$ cat src/rtl/i2c_byte_master.sv
// i2c_byte_master: byte-level I2C master for the G-sensor link.
// Takes one START/STOP/WRITE/READ command per handshake, generates the
// SCL/SDA waveforms (open-drain SDA via sda_oe), and returns a one-cycle
// response carrying read data, the slave ACK bit, or an error flag.
module i2c_byte_master #(
  parameter int QDIV   = 31,
  parameter int QDIV_W = 6
) (
  input  logic       clk,
  input  logic       rst,
  input  logic       cmd_valid,
  output logic       cmd_ready,
  input  logic [1:0] cmd,
  input  logic [7:0] wr_data,
  input  logic       rd_nack,
  output logic       rsp_valid,
  output logic [7:0] rd_data,
  output logic       ack_n,
  output logic       err,
  output logic       bus_held,
  output logic       scl_o,
  output logic       sda_oe,
  input  logic       sda_i
);

  typedef enum logic [2:0] {
    S_IDLE, S_START, S_BITS, S_ACK, S_STOP, S_RESP
  } state_t;

  localparam logic [1:0] CMD_START = 2'd0;
  localparam logic [1:0] CMD_STOP  = 2'd1;
  localparam logic [1:0] CMD_READ  = 2'd3;

  localparam logic [QDIV_W-1:0] QMAX = QDIV_W'(QDIV);
  localparam logic [QDIV_W-1:0] QONE = QDIV_W'(1);

  state_t            state_q, state_d;
  logic [QDIV_W-1:0] qcnt_q, qcnt_d;
  logic [1:0]        phase_q, phase_d;
  logic [2:0]        bit_cnt_q, bit_cnt_d;
  logic [7:0]        shift_q, shift_d;
  logic              is_read_q, is_read_d;
  logic              nack_q, nack_d;
  logic [7:0]        rd_data_q, rd_data_d;
  logic              ack_n_q, ack_n_d;
  logic              err_q, err_d;
  logic              bus_held_q, bus_held_d;
  logic              err_wait_q, err_wait_d;

  logic tick, sample, slot_end, accept, on_bus;

  // Quarter/slot timing strobes and the command handshake.
  assign tick      = (qcnt_q == QMAX);
  assign sample    = tick && (phase_q == 2'd1);
  assign slot_end  = tick && (phase_q == 2'd3);
  assign on_bus    = (state_q == S_START) || (state_q == S_BITS) ||
                     (state_q == S_ACK)   || (state_q == S_STOP);
  // An illegal command spends one decode cycle in RESP before the pulse.
  assign rsp_valid = (state_q == S_RESP) && !err_wait_q;
  assign cmd_ready = (state_q == S_IDLE) || rsp_valid;
  assign accept    = cmd_valid && cmd_ready;

  assign rd_data  = rd_data_q;
  assign ack_n    = ack_n_q;
  assign err      = err_q;
  assign bus_held = bus_held_q;

  // Next-state: command decode, quarter/bit sequencing, sampling of SDA.
  always_comb begin
    state_d    = state_q;
    qcnt_d     = qcnt_q;
    phase_d    = phase_q;
    bit_cnt_d  = bit_cnt_q;
    shift_d    = shift_q;
    is_read_d  = is_read_q;
    nack_d     = nack_q;
    rd_data_d  = rd_data_q;
    ack_n_d    = ack_n_q;
    err_d      = err_q;
    bus_held_d = bus_held_q;
    err_wait_d = 1'b0;

    if (on_bus) begin
      qcnt_d = tick ? '0 : qcnt_q + QONE;
      if (tick) phase_d = phase_q + 2'd1;
    end

    unique case (state_q)
      S_IDLE, S_RESP: begin
        if (accept) begin
          qcnt_d    = '0;
          phase_d   = 2'd0;
          bit_cnt_d = 3'd0;
          is_read_d = (cmd == CMD_READ);
          nack_d    = rd_nack;
          shift_d   = wr_data;
          err_d     = 1'b0;
          if (cmd == CMD_START) begin
            state_d = S_START;
          end else if (!bus_held_q) begin
            // No transaction open: report without touching the bus.
            state_d    = S_RESP;
            err_d      = 1'b1;
            err_wait_d = 1'b1;
          end else if (cmd == CMD_STOP) begin
            state_d = S_STOP;
          end else begin
            state_d = S_BITS;
          end
        end else if (state_q == S_RESP && !err_wait_q) begin
          state_d = S_IDLE;
        end
      end
      S_START: begin
        if (slot_end) begin
          state_d    = S_RESP;
          bus_held_d = 1'b1;
        end
      end
      S_BITS: begin
        if (sample && is_read_q) shift_d = {shift_q[6:0], sda_i};
        if (slot_end) begin
          if (bit_cnt_q == 3'd7) begin
            state_d   = S_ACK;
            bit_cnt_d = 3'd0;
          end else begin
            bit_cnt_d = bit_cnt_q + 3'd1;
          end
        end
      end
      S_ACK: begin
        if (sample && !is_read_q) ack_n_d = sda_i;
        if (slot_end) begin
          state_d = S_RESP;
          if (is_read_q) rd_data_d = shift_q;
        end
      end
      S_STOP: begin
        if (slot_end) begin
          state_d    = S_RESP;
          bus_held_d = 1'b0;
        end
      end
      default: state_d = S_IDLE;
    endcase
  end

  // Bus pins decoded from state and quarter; SDA only changes while SCL is low
  // except for the START fall and STOP rise.
  always_comb begin
    scl_o  = ~bus_held_q;
    sda_oe = 1'b0;
    unique case (state_q)
      S_START: begin
        unique case (phase_q)
          2'd0: begin scl_o = ~bus_held_q; sda_oe = 1'b0; end
          2'd1: begin scl_o = 1'b1;        sda_oe = 1'b0; end
          2'd2: begin scl_o = 1'b1;        sda_oe = 1'b1; end
          default: begin scl_o = 1'b0;     sda_oe = 1'b1; end
        endcase
      end
      S_BITS: begin
        scl_o  = (phase_q == 2'd1) || (phase_q == 2'd2);
        sda_oe = is_read_q ? 1'b0 : ~shift_q[3'd7 - bit_cnt_q];
      end
      S_ACK: begin
        scl_o  = (phase_q == 2'd1) || (phase_q == 2'd2);
        sda_oe = is_read_q ? ~nack_q : 1'b0;
      end
      S_STOP: begin
        unique case (phase_q)
          2'd0: begin scl_o = 1'b0;    sda_oe = 1'b1; end
          2'd1: begin scl_o = 1'b1;    sda_oe = 1'b1; end
          default: begin scl_o = 1'b1; sda_oe = 1'b0; end
        endcase
      end
      default: begin
        scl_o  = ~bus_held_q;
        sda_oe = 1'b0;
      end
    endcase
  end

  // State register; reset abandons any transfer in flight.
  always_ff @(posedge clk) begin
    if (rst) begin
      state_q    <= S_IDLE;
      qcnt_q     <= '0;
      phase_q    <= 2'd0;
      bit_cnt_q  <= 3'd0;
      shift_q    <= 8'h00;
      is_read_q  <= 1'b0;
      nack_q     <= 1'b0;
      rd_data_q  <= 8'h00;
      ack_n_q    <= 1'b1;
      err_q      <= 1'b0;
      bus_held_q <= 1'b0;
      err_wait_q <= 1'b0;
    end else begin
      state_q    <= state_d;
      qcnt_q     <= qcnt_d;
      phase_q    <= phase_d;
      bit_cnt_q  <= bit_cnt_d;
      shift_q    <= shift_d;
      is_read_q  <= is_read_d;
      nack_q     <= nack_d;
      rd_data_q  <= rd_data_d;
      ack_n_q    <= ack_n_d;
      err_q      <= err_d;
      bus_held_q <= bus_held_d;
      err_wait_q <= err_wait_d;
    end
  end

endmodule
$ cat config.mk
export PLATFORM = asap7
export DESIGN_NAME = i2c_byte_master
export DESIGN_NICKNAME = d
export VERILOG_FILES = /design/src/rtl/i2c_byte_master.sv
export SDC_FILE = /design/constraint.sdc
export NUM_CORES = 1
export LEC_CHECK = 0
export BUFFER_PORTS_ARGS = -buffer_cell BUFx3_ASAP7_75t_R
export CAP_MARGIN = 20
export CORE_MARGIN = 0.5
export CORE_UTILIZATION = 57
export CORNER = TC
export DETAILED_ROUTE_END_ITERATION = 7
export GPL_ROUTABILITY_DRIVEN = 0
export PLACE_DENSITY = 0.89
export SLEW_MARGIN = 40
export SYNTH_ARGS = -nofsm -noshare
export SYNTH_HDL_FRONTEND = slang
export SYNTH_SLANG_ARGS = --single-unit
$ cat constraint.sdc
# times in ps, capacitances in fF
create_clock -name clk -period 390 [get_ports clk]
set_clock_uncertainty 15 [all_clocks]
set_input_delay 58.5 -clock clk [delete_from_list [all_inputs] [get_ports clk]]
set_output_delay 58.5 -clock clk [all_outputs]
set_load 1 [all_outputs]
Word level (Yosys, flattened, before mapping)
Cells that the tools add are included.
- register bits after elaboration: 36
- input bits: 15
- output and inout port bits: 15
- word-level logic and storage cells: 112
- add/subtract/negate cells: 4
- order comparisons: 1
- equality and inequality tests: 20
- multiplexer cells: 39
- bitwise logic cells: 5
- reduce and logical (&&, ||, !) cells: 31
- operators with widths (kind ; count):
    $mux W3 ; 11
    $mux W6 ; 4
    $mux W8 ; 2
    $pmux W8 S2 ; 1
    $reduce_and A3 Y1 ; 4
    $mux W1 ; 10
    $eq A3 B3 Y1 const B ; 3
    $pmux W3 S3 ; 1
    $mux W2 ; 4
    $ne A2 B2 Y1 const B ; 4
    $reduce_or A2 Y1 ; 4
    $add A6 B1 Y6 const B ; 1
    $eq A2 B2 Y1 const B ; 3
    $eq A3 B2 Y1 const B ; 2
    $eq A6 B5 Y1 const B ; 1
    $logic_and A1 B1 Y1 ; 6
    $ne A2 B1 Y1 const B ; 3
    $pmux W3 S2 ; 1
    $reduce_or A3 Y1 ; 2
    $logic_or A1 B1 Y1 ; 5
    $not A1 Y1 ; 5
    $eq A2 B1 Y1 const B ; 2
    $logic_not A2 Y1 ; 2
    $lt A3 B4 Y1 const B ; 1
    other kinds (14) ; 18

Longest topological paths before layout
Gate-level depths: netlist of the first run.
- depth in word-level cells: 7
- depth in mapped cells: 8
- gate-level depth less buffers: 5

Worst setup path after synthesis of the first run
Ideal clock, no wire load.
- kind: register to register
- from: register qcnt_q[1]
- to: register shift_q[0]
- arrival time: 284.8 ps
- setup slack: 70.0 ps
- cell stages (with the launch flop): 6
- buffers on the path: 0
- period minus slack after synthesis: 320.0 ps
- path through: DFFHQNx1 > OR3x1 > OR5x1 > OR4x2 > NAND2x1 > OA211x2
- longest elaborated chain between the ends: 5
- ends and longest elaborated chain (what ; line ; RTL):
    start, declared ; 38 ; logic [QDIV_W-1:0] qcnt_q, qcnt_d;
    start signal, assigned ; 201 ; qcnt_q <= qcnt_d;
    $eq A6 B5 Y1 ; 53 ; assign tick = (qcnt_q == QMAX);
    $logic_and A1 B1 Y1 ; 54 ; assign sample = tick && (phase_q == 2'd1);
    $logic_and A1 B1 Y1 ; 121 ; if (sample && is_read_q) shift_d = {shift_q[6:0], sda_i};
    $ne A2 B1 Y1 (no source line) ; - ;
    $reduce_and A3 Y1 (no source line) ; - ;
    end signal, assigned ; 204 ; shift_q <= shift_d;
    end, declared ; 41 ; logic [7:0] shift_q, shift_d;
No other way between the ends.
A chain may end at the register's enable or synchronous reset.

Final worst setup path of the first run
- from: register state_q[0]
- to: output sda_oe
- longest elaborated chain between the ends: 2
- elaborated cells on any way between the ends: 5
- classes of those cells: eq/ne (4); mux (1)
- ends and longest elaborated chain (what ; line ; RTL):
    start, declared ; 37 ; state_t state_q, state_d;
    start signal, assigned ; 200 ; state_q <= state_d;
    $eq A3 B3 Y1, or another cell as far along ; 153 ; unique case (state_q)
    $pmux W1 S4 * ; 153 ;
    end, declared ; 22 ; output logic sda_oe,
Mark *: on every way between the ends. The rest lies on a longest branch, timed or not.

==> impl_metrics.tcl, run 1 <==
set metrics [dict create \
    clock-root-buffer "BUFx2" \
    htreeDepth 2 \
    port_buffers 29 \
    critical_path_required_ps 317 \
    hold_class "in -> reg" \
    p_int_mw 0.254 \
    clock-sinks 36 \
    grt_pass1_vias 1996 \
    io-pin-count 30 \
    grt_max_degree 26 \
    nFillCells 256 \
    end_kind "primary output" \
    netSwitchingFraction_pct 34.5 \
    area_growth_pct 15.9 \
    syn_inst 228 \
    fin_crit_ps 373 \
    cts_tree "built" \
    syn_avg_cell_area_um2 0.125 \
    m4_length_um 59 \
    diodes 0 \
    viasPerCell 7.18 \
    routed-wl-m3_um 262 \
    power_frac_comb_pct 41.0 \
    grt-ovfl-total 0 \
    outcome "finished, final reports clean" \
    route.detailed.drc 0 \
    grt_first_pass_wirelength_um 881 \
    slew_headroom_pct 55.4 \
    fin_nets 273 \
    p_leak_nw 30.2 \
    post_drt_wl_per_cell_um 1.69 \
    path_clk_slew_ps 35 \
    seqCellArea_um2 10.5 \
    synth-seq-cells 36 \
    vias 2234 \
    clockBufferDepth 2 \
    tns_ps 0 \
    synth_nets 243 \
    start_util_pct 57.7 \
    yosysSeqAreaShare_pct 36.9 \
    worst_pin_slew_ps 143 \
    cts_buffers 5 \
    wirelength_m2_um 193 \
    rows 26 \
    cpPeakStageDelay_ps 89 \
    dieWidth_um 8.06 \
    synthTopCellsByArea "DFFHQNx1 37%, OA211x2 11%, OR3x1 6.5%" \
    p_seq_share_pct 39.7 \
    fp.dieH_um 8.06 \
    first_pass_iters 4 \
    die-area_um2 65.0 \
    clockPowerShare_pct 19.3 \
    rsz0062_at_grt "no" \
    finalNonFillerCells 311 \
    max_freq_mhz 2680 \
    power_switching_mw 0.134 \
    crit_type "reg -> out" \
    path_buf_inv 1 \
    cp_slowest_cell "DFFHQNx1" \
    hold_viol 0 \
    grt_usage_pct 10.4 \
    ys_types 25 \
    fin_crit_sh_pct 95.6 \
    synth_top_area_share_pct 36.9 \
    crit_family "simple AND/OR/NAND/NOR gates" \
    postCtsSetupRepairBufs 0 \
    cts_resized 0 \
    p_per_area_nw_per_um2 11800 \
    core_area_um2 49.3 \
    postCtsHoldBufs 1 \
    clk_latency_ps 54 \
    multi_input_area_um2 15.7 \
    drive_gt1_share_pct 38.2 \
    place_inst 302 \
    critPathMaxFanout 10 \
    dp_hpwl_um 394 \
    final-setup-viol-count 0 \
    arrival_ps 299 \
    syn_area_um2 28.4 \
    max_cap_viol_count 0 \
    ant_nets 0 \
    drt_iter0_drc 53 \
    irDropWorstVdd_v 0.00257 \
    ys_warn_count 1 \
    cp-start-kind "flop" \
    routed_wl_um 527 \
    slew_viol_final 0 \
    synth_top_area_cell "DFFHQNx1" \
    cp_cell_sequence "NAND2x1, NOR2x1, AND4x1, OR3x1, BUFx3" \
]
## placed cells by master, fill, tap and decap left out, drive strengths merged, types with 2 or more instances in the layout
| cell | Yosys | routed |
|---|---|---|
| AND2 | 13 | 13 |
| AND3 | 12 | 12 |
| AND4 | 2 | 2 |
| AO21 | 4 | 4 |
| AO221 | 10 | 10 |
| AO32 | 2 | 2 |
| AOI21 | 4 | 4 |
| BUF | 13 | 43 |
| DFFHQN | 36 | 36 |
| INV | 29 | 30 |
| NAND2 | 17 | 17 |
| NOR2 | 3 | 3 |
| OA21 | 6 | 6 |
| OA211 | 26 | 26 |
| OAI21 | 9 | 9 |
| OR2 | 4 | 4 |
| OR3 | 21 | 21 |
| OR4 | 7 | 7 |
| OR5 | 4 | 4 |
| XNOR2 | 3 | 3 |
## registers in the layout, summed over array words and instances, names as in the netlist
name        cells
ack_n           1
bit_cnt_q       3
bus_held        1
err             1
err_wait_q      1
is_read_q       1
nack_q          1
phase_q         2
qcnt_q          6
rd_data         8
shift_q         8
state_q         3
## cell families (layout without fill, tap and decap cells)
group           Yosys count  after routing  synth area share [%]
flops                    36             36                  36.9
compound gates           62             62                  25.9
simple gates             84             84                  26.9
xor+xnor                  4              4                  2.26
buf+inv                  42             73                  8.00
## worst min-delay path, cell delays in order
cell,delay [ps]
BUFx2,14
BUFx3,18
AOI21x1,8
## final cells by class
cell class              count  area share [%]
clock buffers               7            2.35
clock inverters             1           0.310
inverters                  29            3.85
multi-input cells         150            47.5
flip-flops and latches     36            31.9
well taps                  52            4.60
repair buffers             36            9.51
## stage by stage
| step | hold WS [ps] | instance area [um^2] | setup slack (ps) | total power, mW | util (%) |
|---|---|---|---|---|---|
| floorplan | 38.2 | 28.4 | 70.0 | 0.289 | - |
| global placement | 50.8 | 32.0 | 71.0 | 0.315 | 64.9 |
| detailed placement | 50.6 | 32.0 | 67.3 | 0.316 | 64.9 |
| CTS | 10.5 | 33.0 | 20.2 | 0.387 | 66.9 |
| global route | 8.67 | 33.0 | 8.45 | 0.398 | 66.9 |
| finish | 11.7 | 33.0 | 17.3 | 0.388 | 66.9 |
## power by group through the flow
stage | sequential [mW] | clock (mW) | combinational [mW]
2_1_floorplan | 0.152 | 0 | 0.137
3_3_place_gp | 0.158 | 0 | 0.156
3_5_place_dp | 0.159 | 0 | 0.158
4_1_cts | 0.154 | 0.0754 | 0.158
5_1_grt | 0.155 | 0.0782 | 0.166
6_report | 0.154 | 0.0750 | 0.159
## worst paths after layout
| kind | from | slack, ps | end | cells past startpoint |
|---|---|---|---|---|
| worst max-delay path | state_q[0] | 17 | sda_oe | 5 |
| worst min-delay path | rst | 12 | bit_cnt_q[0] | 3 |
| worst max register to register | state_q[2] | 61 | shift_q[7] | 6 |
| worst min register to register | err | 50 | err | 2 |
## synthesized netlist by cell type
library cell,n
INVx1,29
AO21x1,4
AND3x1,12
AO222x2,1
BUFx3,4
AO32x1,2
XNOR2x2,3
AND4x1,2
NAND2x1,17
AOI21x1,4
DFFHQNx1,36
NOR2x1,3
AO221x1,10
OR4x2,1
AND5x1,1
OR2x2,4
OA211x2,26
OR4x1,6
OA21x2,6
OR3x1,21
OAI21x1,9
XOR2x2,1
OR5x1,4
BUFx2,9
AND2x2,13
## layer usage
layer	track usage (%)	share of wire [%]	vias to the layer above
M7	0	0	-
M6	0	0	0
M5	2.38	2.1	0
M4	3.09	11	22
M3	20.4	50	167
M2	24.7	37	1163
M1	-	-	882
(Power assumes the default switching activity.)
==> run 2, diff against run 1 <==
MAX_ROUTING_LAYER = M5   (was unset)
==> impl_metrics.tcl, run 2 (synthesized netlist as in run 1, its figures left out) <==
set metrics [dict create \
    postCtsSetupRepairBufs 0 \
    final-setup-viol-count 0 \
    cts_buffers 5 \
    final_cell_mix "36 x DFFHQNx1, 35 x BUFx3, 29 x INVx1" \
    rows 26 \
    diodes 0 \
    worst_pin_slew_ps 141 \
    cp-start-kind "flop" \
    final_common_cell "DFFHQNx1" \
    grt_first_pass_wirelength_um 880 \
    crit_type "reg -> out" \
    nFillCells 263 \
    drt_iter0_drc 43 \
    vias 2231 \
    post_drt_wl_per_cell_um 1.71 \
    p_per_area_nw_per_um2 11800 \
    max_cap_viol_count 0 \
    arrival_ps 298 \
    critPathMaxFanout 10 \
    cts_tree "built" \
    die-area_um2 65.0 \
    tns_ps 0 \
    fin_crit_ps 372 \
    outcome "finished, final reports clean" \
    htreeDepth 2 \
    grt_pass1_vias 1951 \
    area_growth_pct 15.9 \
    critical_path_required_ps 317 \
    viasPerCell 7.17 \
    port_buffers 29 \
    route.detailed.drc 0 \
    r2r_setup_slack_ps 61 \
    drive_gt1_share_pct 38.2 \
    clk_latency_ps 53 \
    finalInstanceArea_um2 33.0 \
    hold_viol 0 \
    slew_viol_final 0 \
    fp.dieH_um 8.06 \
    start_util_pct 57.7 \
    grt_usage_pct 13.4 \
    clock-root-buffer "BUFx2" \
    end_kind "primary output" \
    routed_wl_um 533 \
    clockBufferDepth 2 \
    fin_crit_sh_pct 95.4 \
    grt-ovfl-total 0 \
    dieWidth_um 8.06 \
    fin_nets 273 \
    path_clk_slew_ps 38 \
    pre_cts_ws_ps 66.8 \
    max_freq_mhz 2690 \
    io-pin-count 30 \
    first_pass_iters 4 \
    p_leak_nw 30.2 \
    clock-sinks 36 \
    place_area_um2 32.0 \
    slew_headroom_pct 56.0 \
    setup_ws_ps 18.1 \
    rsz0062_at_grt "no" \
    ant_nets 0 \
    hold_class "in -> reg" \
    grt_max_degree 26 \
    core_area_um2 49.3 \
    irDropWorstVdd_v 0.00275 \
    total_power_mw 0.389 \
    dp_hpwl_um 399 \
]
run 2: cell counts in the layout (fill, tap and decap cells not counted):
Identical to the previous run, type by type.
run 2: worst paths after layout:
path / from / endpoint / cells past startpoint
setup reg to reg: state_q[2] / shift_q[6] / 6
setup / recovery: state_q[0] / sda_oe / 5
hold reg to reg: err / err / 2
hold / removal: rst / bit_cnt_q[0] / 3
run 2: critical path: stages (launching register included):
cell	delay, ps
DFFHQNx1	89
NAND2x1	38
NOR2x1	38
AND4x1	29
OR3x1	30
BUFx3	19
run 2: through the flow:
stage	hold WS, ps	instances	utilization [%]
global placement	50.8	302	64.9
floorplan	38.2	228	-
finish	9.26	311	66.9
global route	8.67	311	66.9
detailed placement	53.3	302	64.9
CTS	9.47	311	66.9
run 2: area by class of cell:
class | instances | area (um^2) | area share, %
Clock buffer | 7 | 0.773 | 2.35
Clock inverter | 1 | 0.102 | 0.310
Inverter | 29 | 1.27 | 3.85
Multi-Input combinational cell | 150 | 15.7 | 47.5
Sequential cell | 36 | 10.5 | 31.9
Tap cell | 52 | 1.52 | 4.60
Timing Repair Buffer | 36 | 3.13 | 9.51
run 2: routing by layer:
layer	GRT usage [%]	vias up	wire (um)
M1	-	882	-
M7	-	-	0
M2	24.2	1187	205
M4	3.28	22	48
M3	20.4	140	266
M5	2.51	0	12
M6	-	0	0
run 2: power by group:
group	total, mW	switching [mW]	internal (mW)
logic	0.159	0.0802	0.0791
registers	0.154	0.0149	0.139
clock network	0.0758	0.0396	0.0361
run 2: timing repair:
| item | CTS | global route |
|---|---|---|
| resized for setup | 0 | 0 |
| hold endpoints to repair | 2 | 0 |
| hold buffers | 1 | 0 |
==> run 3, diff against run 2 <==
RECOVER_POWER = 50   (was unset)
==> impl_metrics.tcl, run 3 (synthesized netlist as in run 1, its figures left out) <==
set metrics [dict create \
    outcome "finished, final reports clean" \
    postCtsSetupRepairBufs 0 \
    final_common_cell "DFFHQNx1" \
    critical_path_required_ps 317 \
    grt-ovfl-total 0 \
    clk_latency_ps 53 \
    fin_nets 273 \
    drive_gt1_share_pct 38.2 \
    cp-start-kind "flop" \
    path_clk_slew_ps 38 \
    grt_first_pass_wirelength_um 880 \
    slew_headroom_pct 55.8 \
    utilization_pct 66.5 \
    slew_viol_final 0 \
    dieWidth_um 8.06 \
    p_leak_nw 29.4 \
    worst_pin_slew_ps 142 \
    hold_class "in -> reg" \
    p_per_area_nw_per_um2 11800 \
    drt_iter0_drc 50 \
    port_buffers 29 \
    ant_nets 0 \
    route.detailed.drc 0 \
    die-area_um2 65.0 \
    cts_buffers 5 \
    rows 26 \
    dp_hpwl_um 399 \
    end_kind "primary output" \
    m4_length_um 47 \
    diodes 0 \
    routed_wl_um 534 \
    hold_viol 0 \
    cts_tree "built" \
    start_util_pct 57.7 \
    final-setup-viol-count 0 \
    cts_resized 0 \
    max_cap_viol_count 0 \
    arrival_ps 298 \
    vias 2220 \
    grt_max_degree 26 \
    nFillCells 265 \
    wirelength_m2_um 207 \
    core_area_um2 49.3 \
    clock-sinks 36 \
    rsz0062_at_grt "no" \
    crit_type "reg -> out" \
    tns_ps 0 \
    clockBufferDepth 2 \
    critPathMaxFanout 10 \
    clock-root-buffer "BUFx2" \
    grt_usage_pct 13.4 \
    fp.dieH_um 8.06 \
    first_pass_iters 3 \
    fin_crit_sh_pct 95.3 \
    final_cell_mix "36 x DFFHQNx1, 29 x INVx1, 26 x OA211x2" \
    postCtsHoldBufs 1 \
    irDropWorstVdd_v 0.00285 \
    htreeDepth 2 \
    fin_crit_ps 372 \
    max_freq_mhz 2690 \
    post_drt_wl_per_cell_um 1.72 \
    grt_pass1_vias 1951 \
    routed-wl-m3_um 266 \
    viasPerCell 7.14 \
    io-pin-count 30 \
    area_growth_pct 15.2 \
]
run 3: path summary, 6_finish.rpt:
path	cells after the start	endpoint	from	slack, ps
setup / recovery	5	sda_oe	state_q[0]	18
hold / removal	3	bit_cnt_q[0]	rst	9
setup reg to reg	6	shift_q[6]	state_q[2]	60
hold reg to reg	2	err	err	51
run 3: area by class of cell:
type	count	area [um^2]	share of cell area, %
multi-input combinational	150	15.7	47.8
sequential	36	10.5	32.0
timing repair buffer	36	2.95	8.99
tap	52	1.52	4.63
inverter	29	1.27	3.87
clock buffer	7	0.773	2.36
clock inverter	1	0.102	0.312
run 3: routing by layer:
layer / GRT usage [%] / vias to the layer above / part of all wire, %
M7: - / - / 0
M6: - / 0 / 0
M5: 2.51 / 0 / 2.2
M4: 3.28 / 22 / 8.8
M3: 20.4 / 131 / 50
M2: 24.2 / 1185 / 39
M1: - / 882 / -
run 3: stage by stage:
stage	power [mW]	cells	area, um^2	setup WS [ps]	hold slack (ps)
2_1_floorplan	0.289	228	28.4	70.0	38.2
3_3_place_gp	0.315	302	32.0	71.0	50.8
3_5_place_dp	0.316	302	32.0	66.8	53.3
4_1_cts	0.388	311	33.0	20.6	9.47
5_1_grt	0.398	311	32.8	8.03	8.67
6_report	0.388	311	32.8	18.3	9.26
run 3: worst max-delay path, cell delays in order, from the launching register on:
cell	delay (ps)
DFFHQNx1	89
NAND2x1	38
NOR2x1	38
AND4x1	29
OR3x1	30
BUFx3	19
run 3: power breakdown:
| group | internal (mW) | switching, mW | leakage [nW] |
|---|---|---|---|
| sequential | 0.139 | 0.0149 | 7.97 |
| combinational | 0.0784 | 0.0801 | 20.4 |
| clock | 0.0361 | 0.0394 | 1.08 |
